### src/rtl/scmp_pkg.sv
// Shared definitions for the SC/MP memory-side bus controller.
package scmp_pkg;

    // Bus FSM state encoding
    localparam logic [2:0] ST_IDLE    = 3'd0;
    localparam logic [2:0] ST_RD_REQ  = 3'd1;
    localparam logic [2:0] ST_RD_DATA = 3'd2;
    localparam logic [2:0] ST_RD_HOLD = 3'd3;
    localparam logic [2:0] ST_WR_DO   = 3'd4;
    localparam logic [2:0] ST_WR_WAIT = 3'd5;

    // Bit positions inside the 4-bit flags word {H,D,I,R}
    localparam int FLAG_H = 3;
    localparam int FLAG_D = 2;
    localparam int FLAG_I = 1;
    localparam int FLAG_R = 0;

    // Value presented to the CPU whenever no read data is being driven
    localparam logic [7:0] BUS_IDLE_DATA = 8'hFF;

    // Bit positions of the strobes inside the synchronized strobe vector
    localparam int STB_ADS = 2;
    localparam int STB_RD  = 1;
    localparam int STB_WR  = 0;

endpackage

### src/rtl/scmp_sync.sv
// Multi-flop synchronizer for asynchronous active-low strobes.
// Flops reset to 1 so a deasserted strobe is seen immediately after reset.
module scmp_sync #(
    parameter int STAGES = 2,
    parameter int WIDTH  = 1
) (
    input  logic             clk,
    input  logic             rst_n,
    input  logic [WIDTH-1:0] d,
    output logic [WIDTH-1:0] q
);

    logic [STAGES-1:0][WIDTH-1:0] stage_reg;

    // Shift the raw inputs through STAGES flops; stage 0 is the metastable one
    always_ff @(posedge clk) begin
        if (!rst_n) begin
            stage_reg <= '1;
        end else begin
            stage_reg <= {stage_reg[STAGES-2:0], d};
        end
    end

    assign q = stage_reg[STAGES-1];

endmodule

### src/rtl/scmp_bus_ctrl.sv
// Memory-side bus controller for the SC/MP CPU: synchronizes the bus strobes,
// latches status flags, runs RAM read/write cycles and stretches reads with hold_n.
module scmp_bus_ctrl
    import scmp_pkg::*;
#(
    parameter int ADDR_W      = 5,
    parameter int SYNC_STAGES = 2
) (
    input  logic              clk,
    input  logic              rst_n,
    input  logic              ads_n,
    input  logic              rd_n,
    input  logic              wr_n,
    input  logic [11:0]       cpu_addr,
    input  logic [7:0]        cpu_d_o,
    output logic [7:0]        cpu_d_i,
    output logic              hold_n,
    output logic [3:0]        flags,
    output logic [ADDR_W-1:0] mem_addr,
    output logic              mem_we,
    output logic [7:0]        mem_wdata,
    input  logic [7:0]        mem_rdata,
    output logic              bus_err
);

    logic [2:0]        stb_raw;
    logic [2:0]        stb_s;
    logic [2:0]        stb_prev_reg;
    logic [2:0]        stb_fall;
    logic              rd_s;
    logic              wr_s;
    logic              ads_fall;
    logic              rd_fall;
    logic              wr_fall;
    logic              in_read;
    logic              in_write;
    logic [2:0]        state_reg;
    logic [7:0]        cpu_d_i_reg;
    logic              hold_n_reg;
    logic [3:0]        flags_reg;
    logic [ADDR_W-1:0] mem_addr_reg;
    logic              mem_we_reg;
    logic [7:0]        mem_wdata_reg;
    logic              bus_err_reg;
    logic              unused_addr_bits;

    // The RAM is smaller than the CPU space, so upper address bits alias away
    assign unused_addr_bits = ^cpu_addr[11:ADDR_W];

    assign stb_raw = {ads_n, rd_n, wr_n};

    scmp_sync #(
        .STAGES (SYNC_STAGES),
        .WIDTH  (3)
    ) u_sync (
        .clk   (clk),
        .rst_n (rst_n),
        .d     (stb_raw),
        .q     (stb_s)
    );

    // Remember last synchronized strobe levels for fall detection
    always_ff @(posedge clk) begin
        if (!rst_n) begin
            stb_prev_reg <= '1;
        end else begin
            stb_prev_reg <= stb_s;
        end
    end

    assign stb_fall = stb_prev_reg & ~stb_s;
    assign ads_fall = stb_fall[STB_ADS];
    assign rd_fall  = stb_fall[STB_RD];
    assign wr_fall  = stb_fall[STB_WR];
    assign rd_s     = stb_s[STB_RD];
    assign wr_s     = stb_s[STB_WR];

    assign in_read  = (state_reg == ST_RD_REQ) || (state_reg == ST_RD_DATA) ||
                      (state_reg == ST_RD_HOLD);
    assign in_write = (state_reg == ST_WR_DO) || (state_reg == ST_WR_WAIT);

    // Status flags {H,D,I,R} captured on every address strobe, whatever the FSM is doing
    always_ff @(posedge clk) begin
        if (!rst_n) begin
            flags_reg <= '0;
        end else if (ads_fall) begin
            flags_reg <= cpu_d_o[7:4];
        end
    end

    // Bus cycle FSM with registered RAM and CPU-side outputs
    always_ff @(posedge clk) begin
        if (!rst_n) begin
            state_reg     <= ST_IDLE;
            cpu_d_i_reg   <= BUS_IDLE_DATA;
            hold_n_reg    <= 1'b1;
            mem_addr_reg  <= '0;
            mem_we_reg    <= 1'b0;
            mem_wdata_reg <= '0;
            bus_err_reg   <= 1'b0;
        end else begin
            // Write pulse is the registered image of the WR_DO state
            mem_we_reg <= (state_reg == ST_WR_DO);

            case (state_reg)
                ST_IDLE: begin
                    if (rd_fall) begin
                        // Read has priority; a write strobe low at the same time is a violation
                        state_reg    <= ST_RD_REQ;
                        mem_addr_reg <= cpu_addr[ADDR_W-1:0];
                        hold_n_reg   <= 1'b0;
                        if (!wr_s) begin
                            bus_err_reg <= 1'b1;
                        end
                    end else if (wr_fall && rd_s) begin
                        state_reg     <= ST_WR_DO;
                        mem_addr_reg  <= cpu_addr[ADDR_W-1:0];
                        mem_wdata_reg <= cpu_d_o;
                    end else if (wr_fall) begin
                        bus_err_reg <= 1'b1;
                    end
                end
                ST_RD_REQ: begin
                    if (rd_s) begin
                        state_reg  <= ST_IDLE;
                        hold_n_reg <= 1'b1;
                    end else begin
                        state_reg <= ST_RD_DATA;
                    end
                end
                ST_RD_DATA: begin
                    if (rd_s) begin
                        state_reg  <= ST_IDLE;
                        hold_n_reg <= 1'b1;
                    end else begin
                        cpu_d_i_reg <= mem_rdata;
                        hold_n_reg  <= 1'b1;
                        state_reg   <= ST_RD_HOLD;
                    end
                end
                ST_RD_HOLD: begin
                    if (rd_s) begin
                        cpu_d_i_reg <= BUS_IDLE_DATA;
                        state_reg   <= ST_IDLE;
                    end
                end
                ST_WR_DO: begin
                    state_reg <= ST_WR_WAIT;
                end
                ST_WR_WAIT: begin
                    if (wr_s) begin
                        state_reg <= ST_IDLE;
                    end
                end
                default: begin
                    state_reg   <= ST_IDLE;
                    hold_n_reg  <= 1'b1;
                    cpu_d_i_reg <= BUS_IDLE_DATA;
                end
            endcase

            // Opposite strobe falling during an active cycle is flagged but otherwise ignored
            if ((in_read && wr_fall) || (in_write && rd_fall)) begin
                bus_err_reg <= 1'b1;
            end
        end
    end

    assign cpu_d_i   = cpu_d_i_reg;
    assign hold_n    = hold_n_reg;
    assign flags     = flags_reg;
    assign mem_addr  = mem_addr_reg;
    assign mem_we    = mem_we_reg;
    assign mem_wdata = mem_wdata_reg;
    assign bus_err   = bus_err_reg;

endmodule

### config.mk
export PLATFORM = ihp-sg13g2
export DESIGN_NAME = scmp_bus_ctrl
export DESIGN_NICKNAME = d
export VERILOG_FILES = /design/src/rtl/scmp_pkg.sv /design/src/rtl/scmp_sync.sv /design/src/rtl/scmp_bus_ctrl.sv
export SDC_FILE = /design/constraint.sdc
export NUM_CORES = 1
export LEC_CHECK = 0
export BUFFER_PORTS_ARGS = -buffer_cell sg13g2_buf_2
export CORE_ASPECT_RATIO = 0.8
export CORE_UTILIZATION = 52
export DETAILED_ROUTE_END_ITERATION = 12
export PLACE_DENSITY_LB_ADDON = 0.3
export SLEW_MARGIN = 20
export SYNTH_ARGS = -nofsm -noshare
export SYNTH_HDL_FRONTEND = slang
export SYNTH_HIERARCHICAL = 1
export SYNTH_SLANG_ARGS = --single-unit
### constraint.sdc
create_clock -name clk -period 2.39 [get_ports clk]
set_input_delay 0.478 -clock clk [delete_from_list [all_inputs] [get_ports clk]]
set_output_delay 0.478 -clock clk [all_outputs]
set_load 0.01 [all_outputs]
### ihp-sg13g2_excerpts/config.mk
# Some lines of ihp-sg13g2/config.mk
# A value set with ?= is a default, which the design's own settings replace.
export DONT_USE_CELLS += \
sg13g2_lgcp_1 \
sg13g2_sighold \
sg13g2_slgcp_1 \
sg13g2_dfrbp_2
export MIN_ROUTING_LAYER    ?= Metal2
export MAX_ROUTING_LAYER    ?= Metal5
### ihp-sg13g2_excerpts/tech.lef
# Some lines of ihp-sg13g2/lef/sg13g2_tech.lef
LAYER Metal2
  TYPE ROUTING ;
  DIRECTION VERTICAL ;
  PITCH 0.48 ;
  WIDTH 0.20 ;
END Metal2
LAYER Metal3
  TYPE ROUTING ;
  DIRECTION HORIZONTAL ;
  PITCH 0.42 ;
  WIDTH 0.20 ;
END Metal3
LAYER Metal4
  TYPE ROUTING ;
  DIRECTION VERTICAL ;
  PITCH 0.48 ;
  WIDTH 0.20 ;
END Metal4
LAYER Metal5
  TYPE ROUTING ;
  DIRECTION HORIZONTAL ;
  PITCH 0.42 ;
  WIDTH 0.20 ;
END Metal5
# Some lines of ihp-sg13g2/lef/sg13g2_stdcell.lef
SITE CoreSite
  CLASS CORE ;
  SIZE 0.48 BY 3.78 ;
END CoreSite
### ihp-sg13g2_excerpts/setRC.tcl
# Some lines of ihp-sg13g2/setRC.tcl
# Resistance in kohm and capacitance in pF, per um of wire. Final timing uses extracted values instead.
set_layer_rc -layer Metal2 -resistance 2.53519E-03 -capacitance 1.69121E-04
set_layer_rc -layer Metal3 -resistance 1.54329E-03 -capacitance 1.82832E-04
set_layer_rc -layer Metal4 -resistance 6.31424E-04 -capacitance 1.66454E-04
set_layer_rc -layer Metal5 -resistance 6.84051E-04 -capacitance 8.57431E-05
set_wire_rc -signal -resistance 2.07259E-03 -capacitance 1.73072E-04
set_wire_rc -clock -resistance 2.48603E-03 -capacitance 1.44812E-04
### ihp-sg13g2_excerpts/cells.lib
/* Excerpt of the cell library that the flow read, with its values unchanged. It holds, for a
   selection of cell families, the type with the most instances after synthesis of run 1. It also
   covers part of the worst setup path after layout of run 1. Some of that path's arcs have their
   delay table, in full. Of an arc's conditions, only those that set its delay on the path are kept.
   Further tables are examples, with their first few index points only. Other cells, attributes and
   tables are omitted. */
/* ihp-sg13g2/lib/sg13g2_stdcell_typ_1p20V_25C.lib */
library (sg13g2_stdcell_typ_1p20V_25C) {
  delay_model : table_lookup;
  capacitive_load_unit (1,pf);
  leakage_power_unit : "1pW";
  time_unit : "1ns";
  voltage_unit : "1V";
  nom_temperature : 25;
  nom_voltage : 1.2;
  operating_conditions (sg13g2_stdcell_typ_1p20V_25C) {
    process : 1;
    temperature : 25;
    voltage : 1.2;
  }
  lu_table_template (TIMING_DELAY_7x7ds1) {
    variable_1 : input_net_transition;
    variable_2 : total_output_net_capacitance;
  }
  power_lut_template (passive_POWER_7x1ds1) {
    variable_1 : input_transition_time;
  }
  cell (sg13g2_and2_1) {
    area : 9.072;
    cell_leakage_power : 137.61;
    pin (X) {
      direction : "output";
      function : "(A*B)";
    }
    pin (A) {
      direction : "input";
      capacitance : 0.00254256;
    }
    pin (B) {
      direction : "input";
      capacitance : 0.00253612;
    }
  }
  cell (sg13g2_dfrbpq_1) {
    area : 48.9888;
    cell_leakage_power : 510.516;
    pin (Q) {
      direction : "output";
      function : "IQ";
    }
    pin (CLK) {
      direction : "input";
      capacitance : 0.00276968;
      internal_power () {
        rise_power (passive_POWER_7x1ds1) {
          index_1 ("0.0186, 0.0966, 0.174");
          values ( \
            "0.0110468, 0.0106605, 0.0106869" \
          );
        }
      }
    }
    pin (D) {
      direction : "input";
      capacitance : 0.00141962;
    }
    pin (RESET_B) {
      direction : "input";
      capacitance : 0.00508666;
    }
    ff (IQ,IQN) {
      clear : "RESET_B'";
      clocked_on : "CLK";
      next_state : "D";
    }
  }
  cell (sg13g2_inv_1) {
    area : 5.4432;
    cell_leakage_power : 63.0032;
    pin (Y) {
      direction : "output";
      function : "!(A)";
    }
    pin (A) {
      direction : "input";
      capacitance : 0.00286745;
    }
  }
  cell (sg13g2_mux2_1) {
    area : 18.144;
    cell_leakage_power : 246.339;
    pin (X) {
      direction : "output";
      function : "(!S*A0)+(S*A1)";
      timing () {
        related_pin : "S";
        timing_sense : negative_unate;
        timing_type : combinational;
        when : "(A0 * !A1)";
        cell_fall (TIMING_DELAY_7x7ds1) {
          index_1 ("0.0186, 0.0966, 0.174, 0.3294, 0.6408, 1.263, 2.5074");
          index_2 ("0.001, 0.0234, 0.039, 0.0648, 0.108, 0.18, 0.3");
          values ( \
            "0.138607, 0.204684, 0.240811, 0.299048, 0.395457, 0.555442, 0.821987", \
            "0.171992, 0.237997, 0.274246, 0.332492, 0.428918, 0.58914, 0.855724", \
            "0.193266, 0.259153, 0.295551, 0.353757, 0.450214, 0.610351, 0.876965", \
            "0.223782, 0.289763, 0.326061, 0.384371, 0.480781, 0.640974, 0.90745", \
            "0.268417, 0.334422, 0.370815, 0.429111, 0.525507, 0.685743, 0.952196", \
            "0.330238, 0.396961, 0.433315, 0.491585, 0.588106, 0.748273, 1.01484", \
            "0.412935, 0.481315, 0.517845, 0.576458, 0.672935, 0.833431, 1.0999" \
          );
        }
      }
    }
    pin (A0) {
      direction : "input";
      capacitance : 0.00278055;
    }
    pin (A1) {
      direction : "input";
      capacitance : 0.00288461;
    }
    pin (S) {
      direction : "input";
      capacitance : 0.00505031;
    }
  }
  cell (sg13g2_nand2b_1) {
    area : 9.072;
    cell_leakage_power : 128.618;
    pin (Y) {
      direction : "output";
      function : "!(!A_N*B)";
    }
    pin (A_N) {
      direction : "input";
      capacitance : 0.00224218;
    }
    pin (B) {
      direction : "input";
      capacitance : 0.00302537;
    }
  }
  cell (sg13g2_nor2_2) {
    area : 10.8864;
    pin (Y) {
      direction : "output";
      function : "!(A+B)";
      timing () {
        related_pin : "B";
        timing_sense : negative_unate;
        timing_type : combinational;
        cell_rise (TIMING_DELAY_7x7ds1) {
          index_1 ("0.0186, 0.0966, 0.174, 0.3294, 0.6408, 1.263, 2.5074");
          index_2 ("0.001, 0.0234, 0.039, 0.0648, 0.108, 0.18, 0.3");
          values ( \
            "0.0310609, 0.0993172, 0.144975, 0.219761, 0.344584, 0.552478, 0.899323", \
            "0.0515849, 0.133242, 0.179925, 0.255235, 0.380412, 0.588677, 0.935714", \
            "0.062146, 0.161613, 0.212425, 0.289809, 0.415365, 0.623506, 0.970105", \
            "0.0767924, 0.204997, 0.266687, 0.354271, 0.486423, 0.696637, 1.04305", \
            "0.0960221, 0.26652, 0.346924, 0.456857, 0.612191, 0.839146, 1.19266", \
            "0.121341, 0.34647, 0.454533, 0.599503, 0.797765, 1.07213, 1.46405", \
            "0.153764, 0.45101, 0.594452, 0.790402, 1.05603, 1.41106, 1.90204" \
          );
        }
      }
    }
    pin (A) {
      direction : "input";
      capacitance : 0.00580332;
    }
    pin (B) {
      direction : "input";
      capacitance : 0.00560432;
    }
  }
}
# Word-level counts from Yosys, hierarchy flattened
# Cells that the tools add are included.
# totals
mem_count	0
input_bits	33
latchBits	0
mem_bits_rw	0
word_cells	69
out_inout_bits	28
reg_bits	40
mem_bits_ro	0
# op_classes
n_mul	0
bitwise	5
muxes	21
reduce_logical	19
shift	0
order_cmp	0
eq_ne	13
addsub	0
n_div	0
# op_table
op	n
case mux 8 bit (3 select lines)	1
case mux 3 bit (6 select lines)	1
two-way mux 8 bit	2
two-way mux 3 bit	4
AND reduction 3 bit	4
two-way mux 5 bit	2
two-way mux 1 bit	8
equality test 3 x 2 -> 1 bit (second input constant)	2
equality test 3 bit (second input constant)	2
!= test 2 x 1 -> 1 bit (second input constant)	3
!= test 3 bit (second input constant)	2
logical OR 1 bit	4
two-way mux 2 bit	2
!= test 2 bit (second input constant)	2
AND reduction 4 bit	1
nonzero test 2 bit	2
OR reduction 4 bit	1
bitwise AND 3 bit	1
equality test 3 x 1 -> 1 bit (second input constant)	1
logical AND 1 bit	3
logical NOT 3 bit	1
!= test 3 x 2 -> 1 bit (second input constant)	1
inverter 1 bit	3
inverter 3 bit	1
4 further kinds	4

# Depth between registers and ports, before layout
# Gate-level depths: netlist of run 1.
# logic_depth
ltp_word	7
mapped_depth	6
ltp_nobuf	4

# Hierarchy
# The synthesis of run 1 kept the hierarchy.
# modules_own_cells
module	cells_each	n_inst	area_each_um2
scmp_bus_ctrl	149	1	2822.9
scmp_sync	16	1	377.4

# Worst setup path before layout of run 1
# No wires, ideal clock.
# synth_path
kind	reg-to-reg
from	reg u_sync.stage_reg (netlist bit u_sync/q[1])
to	reg mem_wdata_reg[0], in the netlist mem_wdata[0]
n_path_buf	1
path_stages_with_launch	6
slack_ns	1.339
setup_time_ns	0.117
period_less_slack_ns	1.051
t_arrival_ns	0.934
cell_sequence	dfrbpq_1 > buf_1 > nand3b_1 > nor2_2 > mux2_1 > and2_1
# synth_via
elab_chain_len	4
word_cells_on_any_way	5
classes_between	bitwise: 3; reduce/logical: 2
# synth_rtl
item	line	text
from (decl)	scmp_sync.sv:13	logic [STAGES-1:0][WIDTH-1:0] stage_reg;
from (signal assigned)	scmp_sync.sv:20	stage_reg <= {stage_reg[STAGES-2:0], d};
inverter 3 bit	scmp_bus_ctrl.sv:71	assign stb_fall = stb_prev_reg & ~stb_s;
bitwise AND 3 bit	scmp_bus_ctrl.sv:71	
inverter 1 bit (no source line)	-	
AND reduction 3 bit (no source line) (*)	-	
to (signal assigned)	scmp_bus_ctrl.sv:118	mem_wdata_reg <= cpu_d_o;
to (decl)	scmp_bus_ctrl.sv:43	logic [7:0] mem_wdata_reg;
# Mark *: on every way between the ends. The rest lies on a longest branch, timed or not.
# A chain may end at the register's enable or synchronous reset.

# Worst setup path after layout of run 1
# Same ends and word-level chain as after synthesis.

# Use of the excerpt's cells after synthesis of run 1
# synth_cells_by_type
cell	n	total_area_um2
dfrbpq_1	40	1959.6
inv_1	19	103.4
nand2b_1	15	136.1
and2_1	13	117.9
mux2_1	12	217.7
nor2_2	1	10.9
other types (19)	65	654.7
all cells	165	3200.3

# Worst setup path after layout of run 1, arc by arc
# Loads are pin plus wire capacitance. Wire resistance can move a delay away from a plain table lookup.
# layout_path_start
kind	reg-to-reg
launch_clock_arrival_ns	0.2246
# layout_arcs
cell	arc	edge_in_out	input_wire_delay_ns	input_slew_ns	load_pF	arc_delay_ns	out_arrival_ns
dfrbpq_1	CLK->Q	rise->rise	0.0000	0.0417	0.0329	0.2588	0.4834
nand3b_1	C->Y	rise->fall	0.0004	0.1387	0.0211	0.2260	0.7099
nor2_2	B->Y	fall->rise	0.0002	0.1996	0.0528	0.2631	0.9732
mux2_1	S->X	rise->fall	0.0011	0.2452	0.0040	0.2160	1.1902
and2_1	B->X	fall->fall	0.0000	0.0373	0.0032	0.0756	1.2659
# layout_capture
t_arrival_ns	1.2659
required_time_ns	2.5040
slack_ns	1.2381

==> results of run 1 <==
==> cell usage after synthesis <==
cell	count	area, um2
inv_1	19	103
nor3_1	2	18.1
a22oi_1	8	86.8
a21oi_2	1	14.5
a21oi_1	2	18.1
nand3b_1	1	12.7
o21ai_1	10	90.7
nor2_2	1	10.9
dfrbpq_1	40	1960
and2_1	13	118
buf_8	1	23.6
nand2_1	8	58.1
tiehi	2	14.5
xnor2_1	1	14.5
nor4_1	3	32.7
nor2_1	6	43.5
nand3_1	6	54.4
nor2b_1	3	27.2
buf_4	1	14.5
mux2_1	12	218
nor4_2	1	21.8
nand2b_1	15	136
buf_16	1	45.4
or3_1	1	12.7
buf_1	7	50.8
==> metal layers <==
| metal | track usage | vias to the layer above | part of all wire | routed length, um |
|---|---|---|---|---|
| Metal1 | - | 720 | - | - |
| Metal2 | 0.158 | 515 | 0.60 | 3080 |
| Metal3 | 0.0886 | 12 | 0.39 | 2020 |
| Metal4 | 0 | 0 | 0.0089 | 46 |
| Metal5 | 0 | - | 0 | 0 |
==> through the flow <==
step                power (mW)  worst slack (ns)  instances  utilization
detailed placement       0.984              1.08        253        0.652
floorplan                0.957              1.34        203            -
global route              1.30              1.11        262        0.674
global placement         0.982              1.10        253        0.652
finish                    1.25              1.24        262        0.674
CTS                       1.26              1.22        262        0.674
==> worst max-delay path: cells and delay by family, from the launching register on <==
family           cells  cell delay, ns
flip-flops           1            0.26
multiplexers         1            0.22
AND/OR/NAND/NOR      3            0.57
==> layout make-up <==
cell class | instances | share of cell area
clock buffers | 9 | 0.0326
inverters | 19 | 0.0258
multi-input cells | 94 | 0.247
flip-flops and latches | 40 | 0.489
tie cells | 40 | 0.0725
repair buffers | 60 | 0.133
==> kinds of logic (layout without fill, tap and decap cells) <==
group,after synthesis,after routing,share of synthesized area
multiplexers,12,12,0.0680
AO/OA/AOI/OAI,21,21,0.0657
other,2,40,0.00454
AND/OR/NAND/NOR,60,60,0.171
XOR/XNOR,1,1,0.00454
buffers and inverters,29,88,0.0743
flip-flops,40,40,0.612
==> power breakdown <==
group          internal [mW]  total, mW  switching, mW
logic                 0.0376     0.0767         0.0390
registers              0.891      0.898        0.00661
clock network          0.138      0.279          0.141
==> final timing paths <==
path,startpoint,end,slack (ns),cells after the start
worst max-delay path,u_sync/q[1],mem_wdata[0],1.24,4
worst min-delay path,u_sync/stage_reg[0],u_sync/q[0],0.26,1
worst max register to register,u_sync/q[1],mem_wdata[0],1.24,4
worst min register to register,u_sync/stage_reg[0],u_sync/q[0],0.26,1
==> run metrics, run 1 <==
status=finished, final reports clean; Slew headroom=0.853; startpoint types=register; Worst EP arrival=between 1 and 1.5 ns; Setup violations, final=0; dpl hpwl=4100 um; max-capacitance violation count=0; share of layout cells above drive strength 1=0.248; Rows=18; most frequent cells in the layout=buf_2 (53), dfrbpq_1 (40), tiehi (40); # Taps=0; initial antenna violation count=0; Yosys reg bits=40; CP max stage delay=0.26 ns; final net count=297; CP max-delay cell=dfrbpq_1; cts-stage hold buffer count=0; CTS buffer count=9; antenna cells=0; Tcrit/Tclk final=0.482; DRC=0; FMAX=868 MHz; Overall Global Routing Usage=0.0590; YS warnings=4; Final Critical Period=1.15 ns; Clock Pin Slew Worst Setup and Hold Paths=~0.040 ns; Vias=1247; RSZ-0062 raised after global routing=false; # resized after CTS=0; die width=123 um; Area after DPL=3870 um2; Final Cell Area=4000 um2; fill count=roughly 290; clk_skew=0.00314 ns; Distinct cells, synth=25; CTS tree=built; worst hold-check path type=reg -> reg; H-tree lvl count=3; Pwr Density=313 nW/um2; Crit Path Class=reg -> reg; clock buffer depth=2; required time worst endpoint=2.50 ns; largest net degree at the start of global routing=9; first-pass GRT wire length=8300 um; Starting Density=0.538; die footprint=12900 um2; Leak Pwr=144 nW; CTS Root Cell=buf_4; Worst IR Drop VDD=2.75 mV; total gr overflow=0; drt via density=around 4.8; hold slack final=0.265 ns; synthesized area=3200 um2; cells after synthesis=165; drt pass-1 iters=2; Core Area=about 5900 um2; Routed Antenna Nets=0; vias in the first global route=1326; Port Buffer Count=between 50 and 60; clock tree sinks=40; Avg WL per Cell=19.7 um; Critical Path, Cell by Cell=nand3b_1 -> nor2_2 -> mux2_1 -> and2_1; multi-input logic area=~990 um2; GP Congestion=a little over 0.5; final hold violations=0; Storage cell area=1960 um2; syn_area_per_cell=between 15 and 20 um2; I/O pins=61; Slew Limit Fails=0; Crit Path Max Fanout=8; DRT iter0 DRCs=between 80 and 90; area added between synthesis and finish=25.1%; Worst setup EP type=register; Worst-Skew Late Latency=0.22 ns; Seq/Total Area, Yosys=0.612; commonest non-fill, non-tap cell in the layout=buf_2; Post-Route WL=5150 um; Setup TNS=0 ns; Die H=105 um; max-fanout violation count=0; Post CTS Setup Buffer Count=0; worst slew pin tran=0.369 ns
Power figures use the tool's default switching activity.
==> inputs of run 2 (changes only) <==
--- a/config.mk
+++ b/config.mk
@@ -7,7 +7,7 @@
 export LEC_CHECK = 0
 export BUFFER_PORTS_ARGS = -buffer_cell sg13g2_buf_2
 export CORE_ASPECT_RATIO = 0.8
-export CORE_UTILIZATION = 52
+export CORE_UTILIZATION = 46
 export DETAILED_ROUTE_END_ITERATION = 12
 export PLACE_DENSITY_LB_ADDON = 0.3
 export SLEW_MARGIN = 20
==> constraint.sdc (replaced) <==
create_clock -name clk -period 1 [get_ports clk]
set_input_delay 0.2 -clock clk [delete_from_list [all_inputs] [get_ports clk]]
set_output_delay 0.2 -clock clk [all_outputs]
set_load 0.01 [all_outputs]
==> run 2 against run 1 <==
Effect of this change:
- non-clock buffer count grew 14
- via count grew 2.7%
- clock-buffer cell count grew 7
- worst setup slack lost 1.2 ns
- fmax grew 23%
- first-iteration DRC count shrank 3.6%
- cell count grew 8.0%
- die area grew 8.9%
- core utilization shrank 4.4 points
- combinational power grew to 2.6 times the previous value
- largest power group unchanged
==> run metrics, run 2 (same netlist as run 1, synthesis figures left out) <==
most frequent cells in the layout=buf_2 (57), tiehi (40), dfrbpq_1 (38); Final Critical Period=0.940 ns; Worst EP arrival=1.05 ns; Hold Path Origin=wr_n; Slew headroom=0.937; Metal3 Wirelength=2120 um; RSZ-0062 raised after global routing=false; Worst Path Buf+Inv=1; Worst Reg-to-Reg Cells=5; drt via density=4.53; Leak Pwr=175 nW; Metal4 WL post-DR=27 um; Tcrit/Tclk final=0.940; die width=128 um; Post-Route WL=5090 um; drt pass-1 iters=4; worst hold-check path type=in -> reg; Worst R2R Start=state_reg[0]; CTS Root Cell=buf_4; initial antenna violation count=0; clk_skew=0.00508 ns; Die H=110 um; Avg WL per Cell=~18 um; Critical Path Stages=5; Starting Density=0.481; CTS buffer count=9; WL Metal2=2940 um; final hold violations=0; DRT iter0 DRCs=80; final net count=roughly 310; die footprint=14100 um2; Crit Path Class=reg -> reg; Worst-Skew Late Latency=about 0.22 ns; Setup violations, final=0; fill count=354; H-tree lvl count=3; hold path cells=2; setup ws final=between 0.06 and 0.07 ns; CP max stage delay=~0.20 ns; pre-CTS setup slack=0.0102 ns; CTS tree=built; first-pass GRT wire length=8400 um; Worst setup EP type=register; Port Buffer Count=53; fin util=0.630; Critical Path, Cell by Cell=or3_1 -> nor2_2 -> buf_8 -> mux2_1 -> and2_1; largest net degree at the start of global routing=9; Overall Global Routing Usage=0.0544; R2R Path End=mem_wdata[0]; dpl hpwl=slightly above 4000 um; kind of cell adding the most delay to the critical path=simple AND/OR/NAND/NOR gates; hold endpoint=u_sync/stage_reg[0]; # Taps=0; total gr overflow=0; I/O pins=61; Pwr Density=740 nW/um2; area added between synthesis and finish=31.0%; GP Congestion=0.509; Setup TNS=0 ns; Clock Pin Slew Worst Setup and Hold Paths=0.04 ns; max-capacitance violation count=0; Worst IR Drop VDD=5.82 mV; required time worst endpoint=1.11 ns; CP max-delay cell=dfrbpq_1; R2R setup slack=around 0.060 ns; Rows=19; max-fanout violation count=0; Crit Path Max Fanout=8; Vias=1281; DRC=0; antenna cells=0; clock buffer depth=2; startpoint types=register; clock tree sinks=40; Slew Limit Fails=0; hold slack final=0.131 ns; Routed Antenna Nets=0; vias in the first global route=~1400; FMAX=1060 MHz; share of layout cells above drive strength 1=0.258; Core Area=6650 um2; commonest non-fill, non-tap cell in the layout=buf_2; status=finished, final reports clean; worst slew pin tran=0.158 ns
run 2: cell count changes in the layout (fill, tap and decap cells not counted):
cell / before / now
buf_2: 53 / 57
dfrbpq_2: 0 / 2
dfrbpq_1: 40 / 38
buf_4: 9 / 10
buf_8: 0 / 1
buf_1: 7 / 22
run 2: worst max-delay path by stage:
| stage | start | to | slack (ns) |
|---|---|---|---|
| floorplan | state_reg[2] | mem_wdata[0] | -0.03 |
| global placement | u_sync/q[1] | mem_wdata[1] | 0.01 |
| detailed placement | u_sync/q[1] | mem_addr[2] | 0.01 |
| CTS | u_sync/q[1] | mem_wdata[0] | 0.002 |
| global route | state_reg[0] | mem_wdata[0] | 0.02 |
| finish | state_reg[0] | mem_wdata[0] | 0.06 |
run 2: cell type report:
cell class,instances,area (um2),area share
tie,40,290,0.0693
inverter,19,103,0.0247
multi-input combinational,94,989,0.236
timing repair buffer,74,664,0.158
clock buffer,16,181,0.0433
sequential,40,1960,0.468
run 2: report_power, final:
part           switching (mW)  internal (mW)
Sequential             0.0130           2.13
Clock                   0.350          0.408
Combinational          0.0983          0.102
Total                   0.461           2.64
run 2: per-layer routing:
layer   global-route usage  share of wire
Metal5                   0              0
Metal3              0.0856           0.42
Metal4                   0         0.0053
Metal2               0.137           0.58
run 2: what timing repair did:
action                                  4_1_cts  5_1_grt
setup buffers                                 1        2
resized for setup                             0        2
endpoints found under the setup margin       11       13
pin swaps                                     1        0
hold buffers                                  0        0
run 2: stage by stage:
stage	instances	cell area, um2	total power [mW]
2_1_floorplan	203	3480	2.29
3_3_place_gp	264	3980	2.36
3_5_place_dp	264	3980	2.36
4_1_cts	281	4170	3.13
5_1_grt	283	4190	3.22
6_report	283	4190	3.10
run 2: worst reg2reg max path: cells and delay by family, from the launching register on:
| kind | cells | stage delay [ns] |
|---|---|---|
| muxes | 1 | 0.16 |
| DFF | 1 | 0.20 |
| buffers and inverters | 1 | 0.11 |
| and+or+nand+nor | 3 | 0.37 |
==> inputs of run 3 (changes only) <==
--- a/config.mk
+++ b/config.mk
@@ -7,9 +7,10 @@
 export LEC_CHECK = 0
 export BUFFER_PORTS_ARGS = -buffer_cell sg13g2_buf_2
 export CORE_ASPECT_RATIO = 0.8
+export CORE_MARGIN = 18
 export CORE_UTILIZATION = 46
 export DETAILED_ROUTE_END_ITERATION = 12
-export PLACE_DENSITY_LB_ADDON = 0.3
+export PLACE_DENSITY = 0.77
 export SLEW_MARGIN = 20
 export SYNTH_ARGS = -nofsm -noshare
 export SYNTH_HDL_FRONTEND = slang
==> run 3 against run 2 <==
Effect of this change:
- clock skew grew 0.00064 ns
- sequential cell count unchanged
- clock power about the same
- critical path depth increased by 1
- fmax rose by 1.2%
- die area rose by 1.7%
- sequential share of layout area shrank 0.14 points
- power is 0.34% higher
- first-iteration DRC count rose by 6.3%
- critical endpoint is now mem_wdata[4]
==> run metrics, run 3 (same netlist as run 1, synthesis figures left out) <==
Pwr Density=741 nW/um2; CP max stage delay=~0.19 ns; startpoint types=register; worst slew pin tran=0.168 ns; Critical Path, Cell by Cell=nand3b_1 -> buf_4 -> nor2_2 -> buf_8 -> mux2_1 -> and2_1; Slew Limit Fails=0; total gr overflow=0; first-pass GRT wire length=~8500 um; status=finished, final reports clean; Final Critical Period=0.929 ns; drt via density=4.68; worst hold-check path type=in -> reg; max-fanout violation count=0; initial antenna violation count=0; DRC=0; dpl hpwl=4380 um; required time worst endpoint=1.11 ns; Crit Path Class=reg -> reg; max-capacitance violation count=0; Setup TNS=0 ns; Clock Pin Slew Worst Setup and Hold Paths=around 0.040 ns; Metal3 Wirelength=just over 2000 um; I/O pins=between 60 and 70; die width=between 100 and 150 um; clock buffer depth=2; Metal4 WL post-DR=75 um; Starting Density=0.481; Worst-Skew Late Latency=0.22 ns; Worst setup EP type=register; CTS buffer count=9; GP Congestion=0.472; WL Metal2=3330 um; Core Area=6650 um2; Worst IR Drop VDD=6.63 mV; largest net degree at the start of global routing=9; Rows=19; Routed Antenna Nets=0; Die H=111 um; cts-stage hold buffer count=0; drt pass-1 iters=4; final hold violations=0; FMAX=1080 MHz; Leak Pwr=177 nW; vias in the first global route=1427; fin util=0.631; CTS Root Cell=buf_4; area added between synthesis and finish=31.2%; multi-input logic area=991 um2; Overall Global Routing Usage=0.0548; antenna cells=0; CP max-delay cell=dfrbpq_1; Worst EP arrival=1.04 ns; Storage cell area=1960 um2; Post-Route WL=5460 um; Tcrit/Tclk final=0.929; Setup violations, final=0; most frequent cells in the layout=buf_2 (56), tiehi (40), dfrbpq_1 (39); DRT iter0 DRCs=85; die footprint=~14000 um2; fill count=345; final net count=308; commonest non-fill, non-tap cell in the layout=buf_2; Slew headroom=0.933; H-tree lvl count=3; # Taps=0; Avg WL per Cell=around 20 um; CTS tree=built; clock tree sinks=40; Crit Path Max Fanout=8; share of layout cells above drive strength 1=0.264; Vias=about 1300; clk_skew=0.00572 ns; Port Buffer Count=53
-- run 3: cell count changes in the layout (fill, tap and decap cells not counted), sizes merged --
cell  delta
buf      -3
-- run 3: critical path, delay by kind of cell (launching register included) --
kind,cells,cell delay [ns]
buffers and inverters,2,0.21
flip-flops,1,0.19
multiplexers,1,0.17
AND/OR/NAND/NOR,3,0.26
-- run 3: through the flow --
stage | instances | setup WS, ns | instance area, um2 | total power, mW | hold WS, ns
final | 280 | 0.0711 | 4200 | 3.11 | 0.140
after CTS | 279 | 0.0349 | 4180 | 3.13 | 0.129
after detailed placement | 263 | 0.0461 | 4000 | 2.37 | 0.255
after global placement | 263 | 0.0587 | 4000 | 2.37 | 0.254
after global routing | 280 | -0.0372 | 4200 | 3.23 | 0.122
after floorplan | 203 | -0.0287 | 3480 | 2.29 | 0.252
-- run 3: routing by layer --
layer / track usage / vias up / share of wire
Metal4: 0 / 2 / 0.014
Metal2: 0.144 / 529 / 0.61
Metal5: 0 / - / 0.0059
Metal3: 0.0815 / 24 / 0.37
Metal1: - / 756 / -
-- run 3: power breakdown --
group          total (mW)  internal, mW  switching (mW)
clock               0.760         0.408           0.351
sequential           2.14          2.13          0.0138
combinational       0.209         0.107           0.102
total                3.11          2.64           0.467
-- run 3: final timing paths --
check                                    end                 from  depth (start not counted)  slack [ns]
worst min-delay path              cpu_d_i[0]         mem_rdata[0]                          3        0.14
worst max-delay path            mem_wdata[4]          u_sync/q[1]                          6        0.07
worst max register to register  mem_wdata[4]          u_sync/q[1]                          6        0.07
worst min register to register   u_sync/q[2]  u_sync/stage_reg[2]                          1        0.26
-- run 3: layout make-up --
class                   count  area share
multi-input cells          94       0.236
repair buffers             71       0.160
inverters                  19      0.0246
clock buffers              16      0.0432
tie cells                  40      0.0691
flip-flops and latches     40       0.467
-- run 3: what timing repair did --
action,CTS,global route
gates resized for setup,0,3
setup endpoints to repair,0,22
endpoints found under the hold margin,0,0
setup buffers,0,1
